**src/rtl/bloom_pkg.sv**
```systemverilog
// Shared definitions for the bit index decoder.
//   state_e : scan FSM states
//   DEF_N   : default bit-array width
//   idx_w() : index width for an N-bit array
// Optional feature macro used by importers: BIT_INDEX_DECODER_COUNT_EN
package bloom_pkg;

  typedef enum logic [1:0] {
    ST_IDLE = 2'd0,
    ST_SCAN = 2'd1,
    ST_EMIT = 2'd2,
    ST_DONE = 2'd3
  } state_e;

  localparam int DEF_N = 32;

  function automatic int idx_w(input int n);
    return $clog2(n);
  endfunction

endpackage

```
**src/rtl/bit_index_decoder_scan_cursor.sv**
```systemverilog
// scan_cursor: bit-position cursor for the decoder scan.
// Ports:
//   clk, rst : clock, synchronous active-high reset
//   clr      : return cursor to 0 (new array loaded)
//   inc      : advance cursor by one
//   cursor   : current bit position
//   last     : cursor is at N-1
module scan_cursor #(
  parameter int N     = 8,
  parameter int IDX_W = 3
) (
  input  logic             clk,
  input  logic             rst,
  input  logic             clr,
  input  logic             inc,
  output logic [IDX_W-1:0] cursor,
  output logic             last
);

  logic [IDX_W-1:0] cursor_q, cursor_d;

  assign last   = (cursor_q == IDX_W'(N - 1));
  assign cursor = cursor_q;

  // Increment is suppressed at the terminal count so the cursor can never
  // wrap, even if the controller asks for it.
  always_comb begin
    cursor_d = cursor_q;
    if (clr)
      cursor_d = '0;
    else if (inc && !last)
      cursor_d = cursor_q + IDX_W'(1);
  end

  always_ff @(posedge clk) begin
    if (rst) cursor_q <= '0;
    else     cursor_q <= cursor_d;
  end

endmodule

```
**src/rtl/bit_index_decoder.sv**
```systemverilog
// bit_index_decoder: accepts an N-bit array and emits the index of every
// set bit in ascending order over a valid/ready stream, then pulses done.
// Ports:
//   clk, rst               : clock, synchronous active-high reset
//   load_valid/load_ready  : array handshake, load_bits is the array
//   idx_valid/idx_ready    : index handshake, idx is the set-bit index
//   done                   : one-cycle pulse at end of each scan
//   hit_count              : indices accepted this scan
//                            (only with BIT_INDEX_DECODER_COUNT_EN)
module bit_index_decoder
  import bloom_pkg::*;
#(
  parameter int N     = DEF_N,
  parameter int IDX_W = idx_w(N)
) (
  input  logic             clk,
  input  logic             rst,
  input  logic             load_valid,
  output logic             load_ready,
  input  logic [N-1:0]     load_bits,
  output logic             idx_valid,
  input  logic             idx_ready,
  output logic [IDX_W-1:0] idx,
  output logic             done
`ifdef BIT_INDEX_DECODER_COUNT_EN
  ,
  output logic [IDX_W:0]   hit_count
`endif
);

  state_e           state_q, state_d;
  logic [N-1:0]     bits_q, bits_d;
  logic [IDX_W-1:0] idx_q, idx_d;
  logic [IDX_W-1:0] cursor;
  logic             last;
  logic             cur_clr, cur_inc;
  logic             load_acc, idx_hs;

  // Outputs are masked while rst is high so the reset values appear in the
  // same cycle rst is asserted, not one edge later.
  assign load_ready = !rst && (state_q == ST_IDLE);
  assign idx_valid  = !rst && (state_q == ST_EMIT);
  assign done       = !rst && (state_q == ST_DONE);
  assign idx        = rst ? '0 : idx_q;

  assign load_acc = load_valid && load_ready;
  assign idx_hs   = idx_valid && idx_ready;

  scan_cursor #(.N(N), .IDX_W(IDX_W)) u_cursor (
    .clk    (clk),
    .rst    (rst),
    .clr    (cur_clr),
    .inc    (cur_inc),
    .cursor (cursor),
    .last   (last)
  );

  always_comb begin
    state_d = state_q;
    bits_d  = bits_q;
    idx_d   = idx_q;
    cur_clr = 1'b0;
    cur_inc = 1'b0;
    case (state_q)
      ST_IDLE: begin
        if (load_acc) begin
          bits_d  = load_bits;
          cur_clr = 1'b1;
          state_d = ST_SCAN;
        end
      end
      ST_SCAN: begin
        if (bits_q[cursor]) begin
          idx_d   = cursor;
          state_d = ST_EMIT;
        end else if (last) begin
          state_d = ST_DONE;
        end else begin
          cur_inc = 1'b1;
        end
      end
      ST_EMIT: begin
        if (idx_hs) begin
          if (last) begin
            state_d = ST_DONE;
          end else begin
            cur_inc = 1'b1;
            state_d = ST_SCAN;
          end
        end
      end
      ST_DONE: state_d = ST_IDLE;
      default: state_d = ST_IDLE;
    endcase
  end

  always_ff @(posedge clk) begin
    if (rst) begin
      state_q <= ST_IDLE;
      bits_q  <= '0;
      idx_q   <= '0;
    end else begin
      state_q <= state_d;
      bits_q  <= bits_d;
      idx_q   <= idx_d;
    end
  end

`ifdef BIT_INDEX_DECODER_COUNT_EN
  logic [IDX_W:0] hit_count_q, hit_count_d;

  // Cleared on a new load, not on done, so the final count stays readable
  // through DONE and IDLE.
  always_comb begin
    hit_count_d = hit_count_q;
    if (load_acc)
      hit_count_d = '0;
    else if (idx_hs)
      hit_count_d = hit_count_q + (IDX_W+1)'(1);
  end

  always_ff @(posedge clk) begin
    if (rst) hit_count_q <= '0;
    else     hit_count_q <= hit_count_d;
  end

  assign hit_count = rst ? '0 : hit_count_q;
`endif

endmodule
```
**config.mk**
```make
export PLATFORM = asap7
export DESIGN_NAME = bit_index_decoder
export DESIGN_NICKNAME = d
export VERILOG_FILES = /design/src/rtl/bloom_pkg.sv /design/src/rtl/bit_index_decoder_scan_cursor.sv /design/src/rtl/bit_index_decoder.sv
export SDC_FILE = /design/constraint.sdc
export NUM_CORES = 1
export LEC_CHECK = 0
export ABC_CLOCK_PERIOD_IN_PS = 400
export BUFFER_PORTS_ARGS = -buffer_cell BUFx4_ASAP7_75t_R
export CAP_MARGIN = 20
export CORE_UTILIZATION = 40
export CORNER = BC
export CTS_CLUSTER_SIZE = 12
export DETAILED_ROUTE_END_ITERATION = 8
export GPL_ROUTABILITY_DRIVEN = 0
export MAX_ROUTING_LAYER = M5
export PLACE_DENSITY = 0.58
export SLEW_MARGIN = 30
export SYNTH_ARGS = -nofsm -noshare
export SYNTH_HDL_FRONTEND = slang
export SYNTH_SLANG_ARGS = --single-unit
```
**constraint.sdc**
```tcl
# times in ps, capacitances in fF
create_clock -name clk -period 400 [get_ports clk]
set_input_delay 80 -clock clk [delete_from_list [all_inputs] [get_ports clk]]
set_output_delay 80 -clock clk [all_outputs]
set_load 2 [all_outputs]
```
==> results of run 1 <==
[registers in the layout, indices dropped and copies added (netlist names)]
register,cells
bits_q,32
u_cursor.cursor,5
state_q,2
idx_q,5
[per-layer routing]
| metal | vias to the layer above | part of all wire | GRT usage |
|---|---|---|---|
| M1 | 1058 | - | - |
| M2 | 1232 | 0.47 | 0.1582 |
| M3 | 91 | 0.45 | 0.1162 |
| M4 | 27 | 0.048 | 0.01873 |
| M5 | 0 | 0.037 | 0.01843 |
| M6 | 0 | 0 | - |
| M7 | - | 0 | - |
[power breakdown]
| part | internal [uW] | total, uW | switching (uW) |
|---|---|---|---|
| sequential | 203 | 224 | 20.7 |
| clock | 38.6 | 94.3 | 55.6 |
| combinational | 101 | 203 | 102 |
[critical path: stages, from the launching register on]
cell	delay (ps)
DFFHQNx1_ASAP7_75t_R	39
BUFx3_ASAP7_75t_R	29
INVx1_ASAP7_75t_R	52
AO21x1_ASAP7_75t_R	24
AOI221x1_ASAP7_75t_R	18
AO221x1_ASAP7_75t_R	32
AO21x1_ASAP7_75t_R	24
OA33x2_ASAP7_75t_R	32
NAND3x2_ASAP7_75t_R	9
[through the flow]
stage / hold WS [ps] / setup WS [ps] / std cells / instance area, sq um / utilization
after detailed placement: 49.93 / 100.0 / 390 / 39.32 / 0.4639
after floorplan: 49.41 / 150.8 / 297 / 34.32 / -
after CTS: 51.78 / 122.7 / 398 / 40.07 / 0.4727
after global placement: 50.04 / 102.6 / 390 / 39.32 / 0.4639
after global routing: 52.06 / 115.4 / 398 / 40.07 / 0.4727
final: 51.41 / 118.6 / 398 / 40.07 / 0.4727
[synthesized netlist by cell type]
| library cell | n |
|---|---|
| AO21x1_ASAP7_75t_R | 52 |
| INVx1_ASAP7_75t_R | 50 |
| OR3x1_ASAP7_75t_R | 45 |
| DFFHQNx1_ASAP7_75t_R | 44 |
| BUFx2_ASAP7_75t_R | 18 |
| AND2x2_ASAP7_75t_R | 15 |
| NAND2x1_ASAP7_75t_R | 12 |
| AND3x1_ASAP7_75t_R | 10 |
| NOR2x1_ASAP7_75t_R | 9 |
| OA211x2_ASAP7_75t_R | 9 |
| OR2x2_ASAP7_75t_R | 6 |
| AOI221x1_ASAP7_75t_R | 4 |
| OA33x2_ASAP7_75t_R | 3 |
| AO221x1_ASAP7_75t_R | 2 |
| AOI211x1_ASAP7_75t_R | 2 |
| AOI21x1_ASAP7_75t_R | 2 |
| BUFx3_ASAP7_75t_R | 2 |
| NAND2x2_ASAP7_75t_R | 2 |
| OA21x2_ASAP7_75t_R | 2 |
| OAI21x1_ASAP7_75t_R | 2 |
| OR5x1_ASAP7_75t_R | 2 |
| AND4x1_ASAP7_75t_R | 1 |
| BUFx6f_ASAP7_75t_R | 1 |
| NAND3x2_ASAP7_75t_R | 1 |
| OR4x1_ASAP7_75t_R | 1 |
[cell type report]
| type | count | area share |
|---|---|---|
| multi-input cells | 182 | 0.4410 |
| flip-flops and latches | 44 | 0.3202 |
| repair buffers | 46 | 0.1161 |
| inverters | 50 | 0.05459 |
| well taps | 68 | 0.04949 |
| clock buffers | 7 | 0.01674 |
| clock inverters | 1 | 0.001820 |
[cell usage in the layout, fill, tap and decap left out, drive strengths merged, types with 3 or more instances in the layout]
cell type,synthesis,final
INV,50,51
BUF,21,53
OA211,9,9
AOI221,4,4
OR2,6,6
NAND2,14,14
OA33,3,3
DFFHQN,44,44
AND2,15,15
OR3,45,45
AND3,10,10
NOR2,9,9
AO21,52,52
[worst max-delay path by stage]
stage               slack (ps)  cells after the start                 end
finish                     119                      8  u_cursor.cursor[1]
global route               115                      8  u_cursor.cursor[1]
CTS                        123                      4          load_ready
detailed placement         100                      7  u_cursor.cursor[2]
global placement           103                      7  u_cursor.cursor[2]
floorplan                  151                      7  u_cursor.cursor[3]
[cell families after synthesis]
family | synth area share
flip-flops | 0.3738
AND/OR/NAND/NOR | 0.2770
buffers and inverters | 0.1113
AO/OA/AOI/OAI | 0.2379
==> run_results.csv, run 1 <==
group,metric,value,unit
route,dr_wl_m4,30,um
clocking,cts_max_level,2,
sta,slew-limit-headroom,0.7534,
clocking,ctsHoldBuffers,0,
route,drt-wirelength-per-cell,1.558,um
clocking,clkSlewWorstSetupHoldPaths,31,ps
die,die-height,11.26,um
sta,tcrit_tclk_final,0.7035,
route,first_pass_iters,2,
critical_path,critical_path.endpoint_type,"register",
clocking,post_cts_setup_buffers,0,
clocking,clock_latency,41,ps
power_and_ir_drop,finalPower,521.2,uW
clocking,cts_tree,"done",
final_layout,design.final.nets,365,
route,total_number_of_vias,2408,
route,routed_wirelength,620,um
worst_hold_path,min-delay-path-class,"reg -> reg",
sta,worst_clock_skew,4.213,ps
sta,total_neg_setup_slack,0,ps
die,die_x,11.26,um
critical_path,critical_path_required,432,ps
clocking,post_cts_resized,0,
critical_path,critical_path.reg2reg.startpoint,"u_cursor.cursor[0]",
placed_design,port_buffers,43,
die,pin_count,44,
synth,syn_avg_cell_area,0.1156,sq um
clocking,clock_sinks,44,
die,floorplan.initialDensity,0.4049,
critical_path,worstSetupPathType,"reg -> reg",
global_route,grt.overflow.total,0,
global_route,pin_count_of_the_biggest_net_entering_global_routing,44,
worst_hold_path,min_to,"idx_q[3]",
synth,postSynthCellCount,297,
global_route,globalRouteTotalUtil,0.08276,
global_route,grt_first_pass_wirelength,1.056,mm
global_route,grt_pass1_vias,2419,
sta,setup_repair_after_global_routing_missed_its_margin,"false",
synth,ys_top_cells_by_area,"DFFHQNx1_ASAP7_75t_R (37%), AO21x1_ASAP7_75t_R (13%), OR3x1_ASAP7_75t_R (11%)",
placed_design,post-dp-hpwl,434.6,um
synth,synth-warning-count,1,
outcome,outcome,"finished, final reports clean",
final_layout,seqCellArea,12.83,sq um
sta,timing_max_transition_violations_final,0,
sta,achievable-frequency,3554,MHz
sta,period_minus_slack,281.4,ps
critical_path,timing.reg2reg.setup_slack,119,ps
clocking,cts-buffers-inserted,5,
power_and_ir_drop,peakVddDrop,2.828,mV
worst_hold_path,worst_hold_path.num_cells,2,
route,ant_nets,0,
sta,hold_violations,0,
route,drt_drc_violations_left,0,
critical_path,startpoint_type,"register",
critical_path,setup.worst_path.start,"u_cursor.cursor[0]",
route,drt_iter0_drcs,72,
clocking,cts.path.max_buffers,2,
route,wl_m2,290,um
critical_path,worstReg2RegEnd,"u_cursor.cursor[1]",
synth,sequential_fraction_of_the_synthesis_area,0.3738,
synth,synth_cell_types,25,
worst_hold_path,worst_hold_startpoint,"idx_q[3]",
power_and_ir_drop,power_density,13010,nW/um^2
synth,synth.ff_latch_count,44,
final_layout,layout.filler_cells,510,
synth,synth.largest_area_cell,"DFFHQNx1_ASAP7_75t_R",
power_and_ir_drop,p_leak,0.02562,uW
route,dr_vias_cell,6.050,
sta,tightest_slew,78.92,ps
critical_path,timing.reg2reg.worst_path_depth,8,
die,core_area,84.77,sq um
route,routed-wl-m3,276,um
die,floorplan.die_area,126.9,sq um
clocking,root_buffer,"BUFx2_ASAP7_75t_R",
final_layout,multi_input_comb_area,17.67,sq um
final_layout,final_layout_size_suffix_gt1_frac,0.2788,
synth,syn-num-nets,333,
die,row_count,34,
critical_path,crit_arrival,313,ps
final_layout,diodes,0,
synth,combined_area_of_all_synthesized_cells,34.32,sq um
sta,setup_viol_count_final,0,
run,drv.max_cap_violation_count,0,
synth,synth_top_cell_area_share,0.3738,
critical_path,worstPathMaxFanout,31,
final_layout,flow.area_growth_from_synthesis,16.74,%
Power figures use the tool's default switching activity.
==> run 2: changes to the inputs <==
--- a/config.mk
+++ b/config.mk
@@ -5,7 +5,7 @@
 export SDC_FILE = /design/constraint.sdc
 export NUM_CORES = 1
 export LEC_CHECK = 0
-export ABC_CLOCK_PERIOD_IN_PS = 400
+export ABC_CLOCK_PERIOD_IN_PS = 240
 export BUFFER_PORTS_ARGS = -buffer_cell BUFx4_ASAP7_75t_R
 export CAP_MARGIN = 20
 export CORE_UTILIZATION = 40
@@ -14,7 +14,7 @@
 export DETAILED_ROUTE_END_ITERATION = 8
 export GPL_ROUTABILITY_DRIVEN = 0
 export MAX_ROUTING_LAYER = M5
-export PLACE_DENSITY = 0.58
+export PLACE_DENSITY = 0.61
 export SLEW_MARGIN = 30
 export SYNTH_ARGS = -nofsm -noshare
 export SYNTH_HDL_FRONTEND = slang
==> constraint.sdc (replaced) <==
# times in ps, capacitances in fF
create_clock -name clk -period 240 [get_ports clk]
set_input_delay 48 -clock clk [delete_from_list [all_inputs] [get_ports clk]]
set_output_delay 48 -clock clk [all_outputs]
set_load 2 [all_outputs]
==> run 2 against run 1 <==
Power grew 80%. Combinational power grew 80%. Design area grew 3.7%. Largest cell class unchanged.
==> run_results.csv, run 2 (synthesis results as in run 1) <==
group,metric,value,unit
outcome,outcome,"finished, final reports clean",
sta,setup_viol_count_final,0,
die,floorplan.die_area,126.9,sq um
clocking,cts.path.max_buffers,2,
critical_path,timing.reg2reg.setup_slack,5,ps
placed_design,post-dp-hpwl,451.6,um
critical_path,crit_arrival,265,ps
critical_path,worstSetupPathType,"reg -> reg",
global_route,grt_pass1_vias,2374,
final_layout,largest-register,"bits_q",
sta,timing_max_transition_violations_final,0,
sta,fin_worst_hold_slack,22.77,ps
clocking,cts_tree,"done",
placed_design,dp_cells,398,
sta,tightest_slew,62.46,ps
global_route,globalRouteTotalUtil,0.07987,
sta,worst_clock_skew,4.103,ps
final_layout,largest_register_ffs,32,
final_layout,final-instance-count-excl-fill,407,
die,die-height,11.26,um
clocking,ctsHoldBuffers,0,
critical_path,critical_path.endpoint_type,"register",
critical_path,startpoint_type,"register",
route,first_pass_iters,4,
critical_path,worstPathMaxFanout,7,
final_layout,final_layout_size_suffix_gt1_frac,0.3068,
power_and_ir_drop,peakVddDrop,5.488,mV
critical_path,critical-path-slowest-cell,"DFFHQNx2_ASAP7_75t_R",
placed_design,placement.setup.worst_slack,10.48,ps
clocking,clock_latency,41,ps
power_and_ir_drop,power_density,22580,nW/um^2
clocking,clkSlewWorstSetupHoldPaths,31,ps
final_layout,design.final.nets,375,
route,drt_drc_violations_left,0,
sta,slew-limit-headroom,0.8048,
placed_design,port_buffers,43,
critical_path,critPathMaxStageDelay,55,ps
run,drv.max_cap_violation_count,0,
critical_path,worst-path-buf-inv,1,
clocking,clock_sinks,44,
route,wl_m2,272,um
worst_hold_path,min-delay-path-class,"in -> reg",
die,row_count,34,
clocking,cts_max_level,2,
die,core_area,84.77,sq um
route,ant_nets,0,
placed_design,post_dp_area,40.20,sq um
route,drt_iter0_drcs,58,
final_layout,finalInstanceArea,41.55,sq um
sta,achievable-frequency,4262,MHz
sta,setup_repair_after_global_routing_missed_its_margin,"true",
sta,period_minus_slack,234.6,ps
sta,total_neg_setup_slack,0,ps
route,dr_vias_cell,6.081,
die,die_x,11.26,um
clocking,cts-buffers-inserted,5,
final_layout,layout.cells.most_common_list,"AO21x1_ASAP7_75t_R (51), INVx1_ASAP7_75t_R (49), OR3x1_ASAP7_75t_R (45)",
route,total_number_of_vias,2475,
final_layout,flow.area_growth_from_synthesis,21.07,%
sta,tcrit_tclk_final,0.9775,
route,routed_wirelength,624,um
die,floorplan.initialDensity,0.4049,
critical_path,path_cells,"BUFx3 > NAND2x1 > OA211x2 > OR3x1 > AO221x1 > AO21x2 > OA33x2 > NAND3x2",
final_layout,diodes,0,
clocking,root_buffer,"BUFx2_ASAP7_75t_R",
global_route,grt.overflow.total,0,
die,pin_count,44,
route,dr_wl_m4,37,um
global_route,grt_first_pass_wirelength,1.018,mm
route,routed-wl-m3,292,um
route,drt-wirelength-per-cell,1.533,um
final_layout,final_common_cell,"AO21x1_ASAP7_75t_R",
power_and_ir_drop,p_leak,0.02766,uW
critical_path,critPathTopFamily,"compound AO/OA/AOI/OAI gates",
sta,final_critical_path_setup_slack,5.390,ps
global_route,pin_count_of_the_biggest_net_entering_global_routing,41,
critical_path,critical_path_required,270,ps
sta,hold_violations,0,
==> run 2: changes by cell type in the layout (fill, tap and decap cells not counted), sizes merged <==
cell  change
INV       -1
BUF      +10
==> run 2: path summary, 6_finish.rpt <==
| check | startpoint | to | cells after the start |
|---|---|---|---|
| worst max-delay path | u_cursor.cursor[0] | u_cursor.cursor[1] | 8 |
| worst min-delay path | load_bits[10] | bits_q[10] | 2 |
| worst max register to register | u_cursor.cursor[0] | u_cursor.cursor[1] | 8 |
| worst min register to register | idx_q[2] | idx_q[2] | 2 |
==> run 2: worst reg2reg max path: cells and delay by family, from the launching register on <==
kind / cells / stage delay (ps)
AO/OA/AOI/OAI: 4 / 107
flip-flops: 1 / 55
AND/OR/NAND/NOR: 3 / 40
buffers and inverters: 1 / 22
==> run 2: metrics by stage <==
| step | util | power (uW) |
|---|---|---|
| global route | 0.4902 | 967.4 |
| CTS | 0.4864 | 931.6 |
| floorplan | - | 679.5 |
| detailed placement | 0.4742 | 735.8 |
| finish | 0.4902 | 938.1 |
| global placement | 0.4742 | 735.2 |
==> run 2: final cells by class <==
cell class | count | area (sq um)
Sequential cell | 44 | 12.85
Timing Repair Buffer | 56 | 5.715
Multi-Input combinational cell | 182 | 17.77
Fill cell | 477 | 43.22
Clock buffer | 7 | 1.035
Tap cell | 68 | 1.983
Inverter | 50 | 2.202
==> run 2: per-layer routing <==
| metal | up-vias | part of all wire | GRT usage |
|---|---|---|---|
| M4 | 29 | 0.059 | 0.01744 |
| M1 | 1077 | - | - |
| M2 | 1273 | 0.44 | 0.1467 |
| M5 | 0 | 0.035 | 0.02178 |
| M7 | - | 0 | - |
| M6 | 0 | 0 | - |
| M3 | 96 | 0.47 | 0.1147 |
==> run 2: repair_timing <==
action | in CTS | in global routing
setup endpoints to repair | 0 | 1
gates resized for setup | 0 | 6
endpoints found under the hold margin | 0 | 0
setup buffers | 0 | 0
==> run 2: where the power goes <==
group | internal, uW | leakage (uW) | switching, uW | total [uW]
combinational | 188 | 0.0196 | 177 | 365
sequential | 340 | 0.00720 | 30.7 | 370
clock | 112 | 0.000902 | 90.7 | 203
total | 640 | 0.0277 | 298 | 938
==> run 3: changes to the inputs <==
--- a/config.mk
+++ b/config.mk
@@ -7,12 +7,12 @@
 export LEC_CHECK = 0
 export ABC_CLOCK_PERIOD_IN_PS = 240
 export BUFFER_PORTS_ARGS = -buffer_cell BUFx4_ASAP7_75t_R
-export CAP_MARGIN = 20
 export CORE_UTILIZATION = 40
 export CORNER = BC
 export CTS_CLUSTER_SIZE = 12
 export DETAILED_ROUTE_END_ITERATION = 8
 export GPL_ROUTABILITY_DRIVEN = 0
+export GPL_TIMING_DRIVEN = 0
 export MAX_ROUTING_LAYER = M5
 export PLACE_DENSITY = 0.61
 export SLEW_MARGIN = 30
==> run 3 against run 2 <==
Die area stayed put. Sequential power hardly changed. First-iteration DRC count is 21% higher. Clock skew is 0.36 ps lower.
==> run_results.csv, run 3 (synthesis results as in run 1) <==
group,metric,value,unit
route,total_number_of_vias,2583,
sta,total_neg_setup_slack,0,ps
power_and_ir_drop,power_frac_clock,0.156,
final_layout,largest-register,"bits_q",
clocking,cts_max_level,2,
global_route,globalRouteTotalUtil,0.08948,
run,drv.max_cap_violation_count,0,
die,core_area,84.77,sq um
power_and_ir_drop,p_switching,302.9,uW
route,drt_drc_violations_left,0,
final_layout,final_common_cell,"AO21x1_ASAP7_75t_R",
route,drt_iter0_drcs,70,
clocking,ctsHoldBuffers,0,
route,wl_m2,301,um
final_layout,final_layout_size_suffix_gt1_frac,0.3276,
final_layout,layout.cells.most_common_list,"AO21x1_ASAP7_75t_R (51), INVx1_ASAP7_75t_R (48), OR3x1_ASAP7_75t_R (45)",
die,die_x,11.26,um
sta,slew-limit-headroom,0.8530,
critical_path,critical_path_required,273,ps
die,row_count,34,
power_and_ir_drop,power.share.sequential,0.422,
route,first_pass_iters,3,
critical_path,critical_path.endpoint_type,"register",
final_layout,flow.area_growth_from_synthesis,20.94,%
route,dr_vias_cell,6.209,
sta,setup_viol_count_final,0,
clocking,clock_sinks,44,
critical_path,worstPathMaxFanout,10,
critical_path,worst-path-buf-inv,1,
placed_design,dp_cells,407,
power_and_ir_drop,p_leak,0.02728,uW
route,routed_wirelength,679,um
critical_path,startpoint_type,"register",
route,ant_nets,0,
die,pin_count,44,
final_layout,diodes,0,
power_and_ir_drop,peakVddDrop,4.069,mV
critical_path,critPathMaxStageDelay,50,ps
clocking,root_buffer,"BUFx2_ASAP7_75t_R",
worst_hold_path,worst_hold_startpoint,"load_bits[17]",
sta,timing_max_transition_violations_final,0,
clocking,cts-buffers-inserted,5,
power_and_ir_drop,power.combinational.fraction,0.422,
die,die-height,11.26,um
die,floorplan.die_area,126.9,sq um
global_route,grt_pass1_vias,2466,
critical_path,timing.reg2reg.setup_slack,7,ps
sta,fin_worst_hold_slack,23.32,ps
global_route,pin_count_of_the_biggest_net_entering_global_routing,13,
clocking,cts_tree,"done",
sta,period_minus_slack,233.5,ps
critical_path,critPathTopFamily,"compound AO/OA/AOI/OAI gates",
sta,hold_violations,0,
power_and_ir_drop,power.switching_fraction,0.3444,
route,drt-wirelength-per-cell,1.632,um
route,top_layer_used,"M5",
route,dr_wl_m4,40,um
final_layout,final_core_utilization,0.4897,
sta,setup_repair_after_global_routing_missed_its_margin,"false",
clocking,clock_latency,40,ps
placed_design,post-dp-hpwl,493.5,um
critical_path,critical_path.reg2reg.startpoint,"u_cursor.cursor[1]",
route,routed-wl-m3,306,um
final_layout,largest_register_ffs,32,
power_and_ir_drop,power_density,21180,nW/um^2
clocking,clkSlewWorstSetupHoldPaths,29,ps
final_layout,design.final.nets,383,
power_and_ir_drop,internal_power,576.4,uW
die,floorplan.initialDensity,0.4049,
clocking,cts.path.max_buffers,2,
critical_path,path_cells,"BUFx2 > OA211x2 > OR3x1 > AO221x1 > AO21x2 > OA33x2 > NAND3x2",
worst_hold_path,min-delay-path-class,"in -> reg",
sta,tightest_slew,47.05,ps
global_route,grt_first_pass_wirelength,1.124,mm
sta,worst_clock_skew,3.748,ps
critical_path,critical-path-slowest-cell,"DFFHQNx1_ASAP7_75t_R",
critical_path,crit_arrival,266,ps
final_layout,final-instance-count-excl-fill,416,
critical_path,worstSetupPathType,"reg -> reg",
sta,tcrit_tclk_final,0.9729,
global_route,grt.overflow.total,0,
outcome,outcome,"finished, final reports clean",
placed_design,port_buffers,42,
critical_path,setup.worst_path.start,"u_cursor.cursor[1]",
sta,achievable-frequency,4283,MHz
## run 3: cell count changes in the layout (fill, tap and decap cells not counted), sizes merged
cell,previous run,this run
BUF,63,72
## run 3: timing repair
item | 4_1_cts | 5_1_grt
setup endpoints to repair | 0 | 3
resized for setup | 0 | 9
setup buffers | 0 | 1
## run 3: layer usage
| metal | GRT usage | vias to the layer above |
|---|---|---|
| M1 | - | 1094 |
| M2 | 0.1590 | 1334 |
| M3 | 0.1317 | 124 |
| M4 | 0.01970 | 31 |
| M5 | 0.02580 | 0 |
| M6 | - | 0 |
| M7 | - | - |
## run 3: power groups by stage
stage | clock network (uW) | registers [uW] | logic (uW)
floorplan | 0 | 376 | 303
global placement | 0 | 380 | 359
detailed placement | 0 | 380 | 360
CTS | 140 | 369 | 361
global route | 149 | 374 | 386
finish | 137 | 371 | 371
## run 3: cell type report
| cell class | count | area (sq um) |
|---|---|---|
| plain buffers | 20 | 1.575 |
| well taps | 68 | 1.983 |
| repair buffers | 44 | 4.491 |
| multi-input cells | 182 | 17.77 |
| fillers | 484 | 43.26 |
| flip-flops and latches | 44 | 12.85 |
| inverters | 50 | 2.216 |
| clock buffers | 8 | 0.6269 |
## run 3: path summary, 6_finish.rpt
check,to,cells after the start
hold / removal,bits_q[17],2
setup / recovery,u_cursor.cursor[1],7
setup reg to reg,u_cursor.cursor[1],7
hold reg to reg,idx_q[0],2
## run 3: metrics by stage
stage | area, sq um | setup slack (ps) | total power [uW]
2_1_floorplan | 34.32 | 20.08 | 679.5
4_1_cts | 41.22 | 0.8814 | 869.9
5_1_grt | 41.51 | 0.04616 | 909.0
6_report | 41.51 | 6.508 | 879.3
3_5_place_dp | 40.59 | 3.626 | 740.0
3_3_place_gp | 40.59 | 4.171 | 739.5
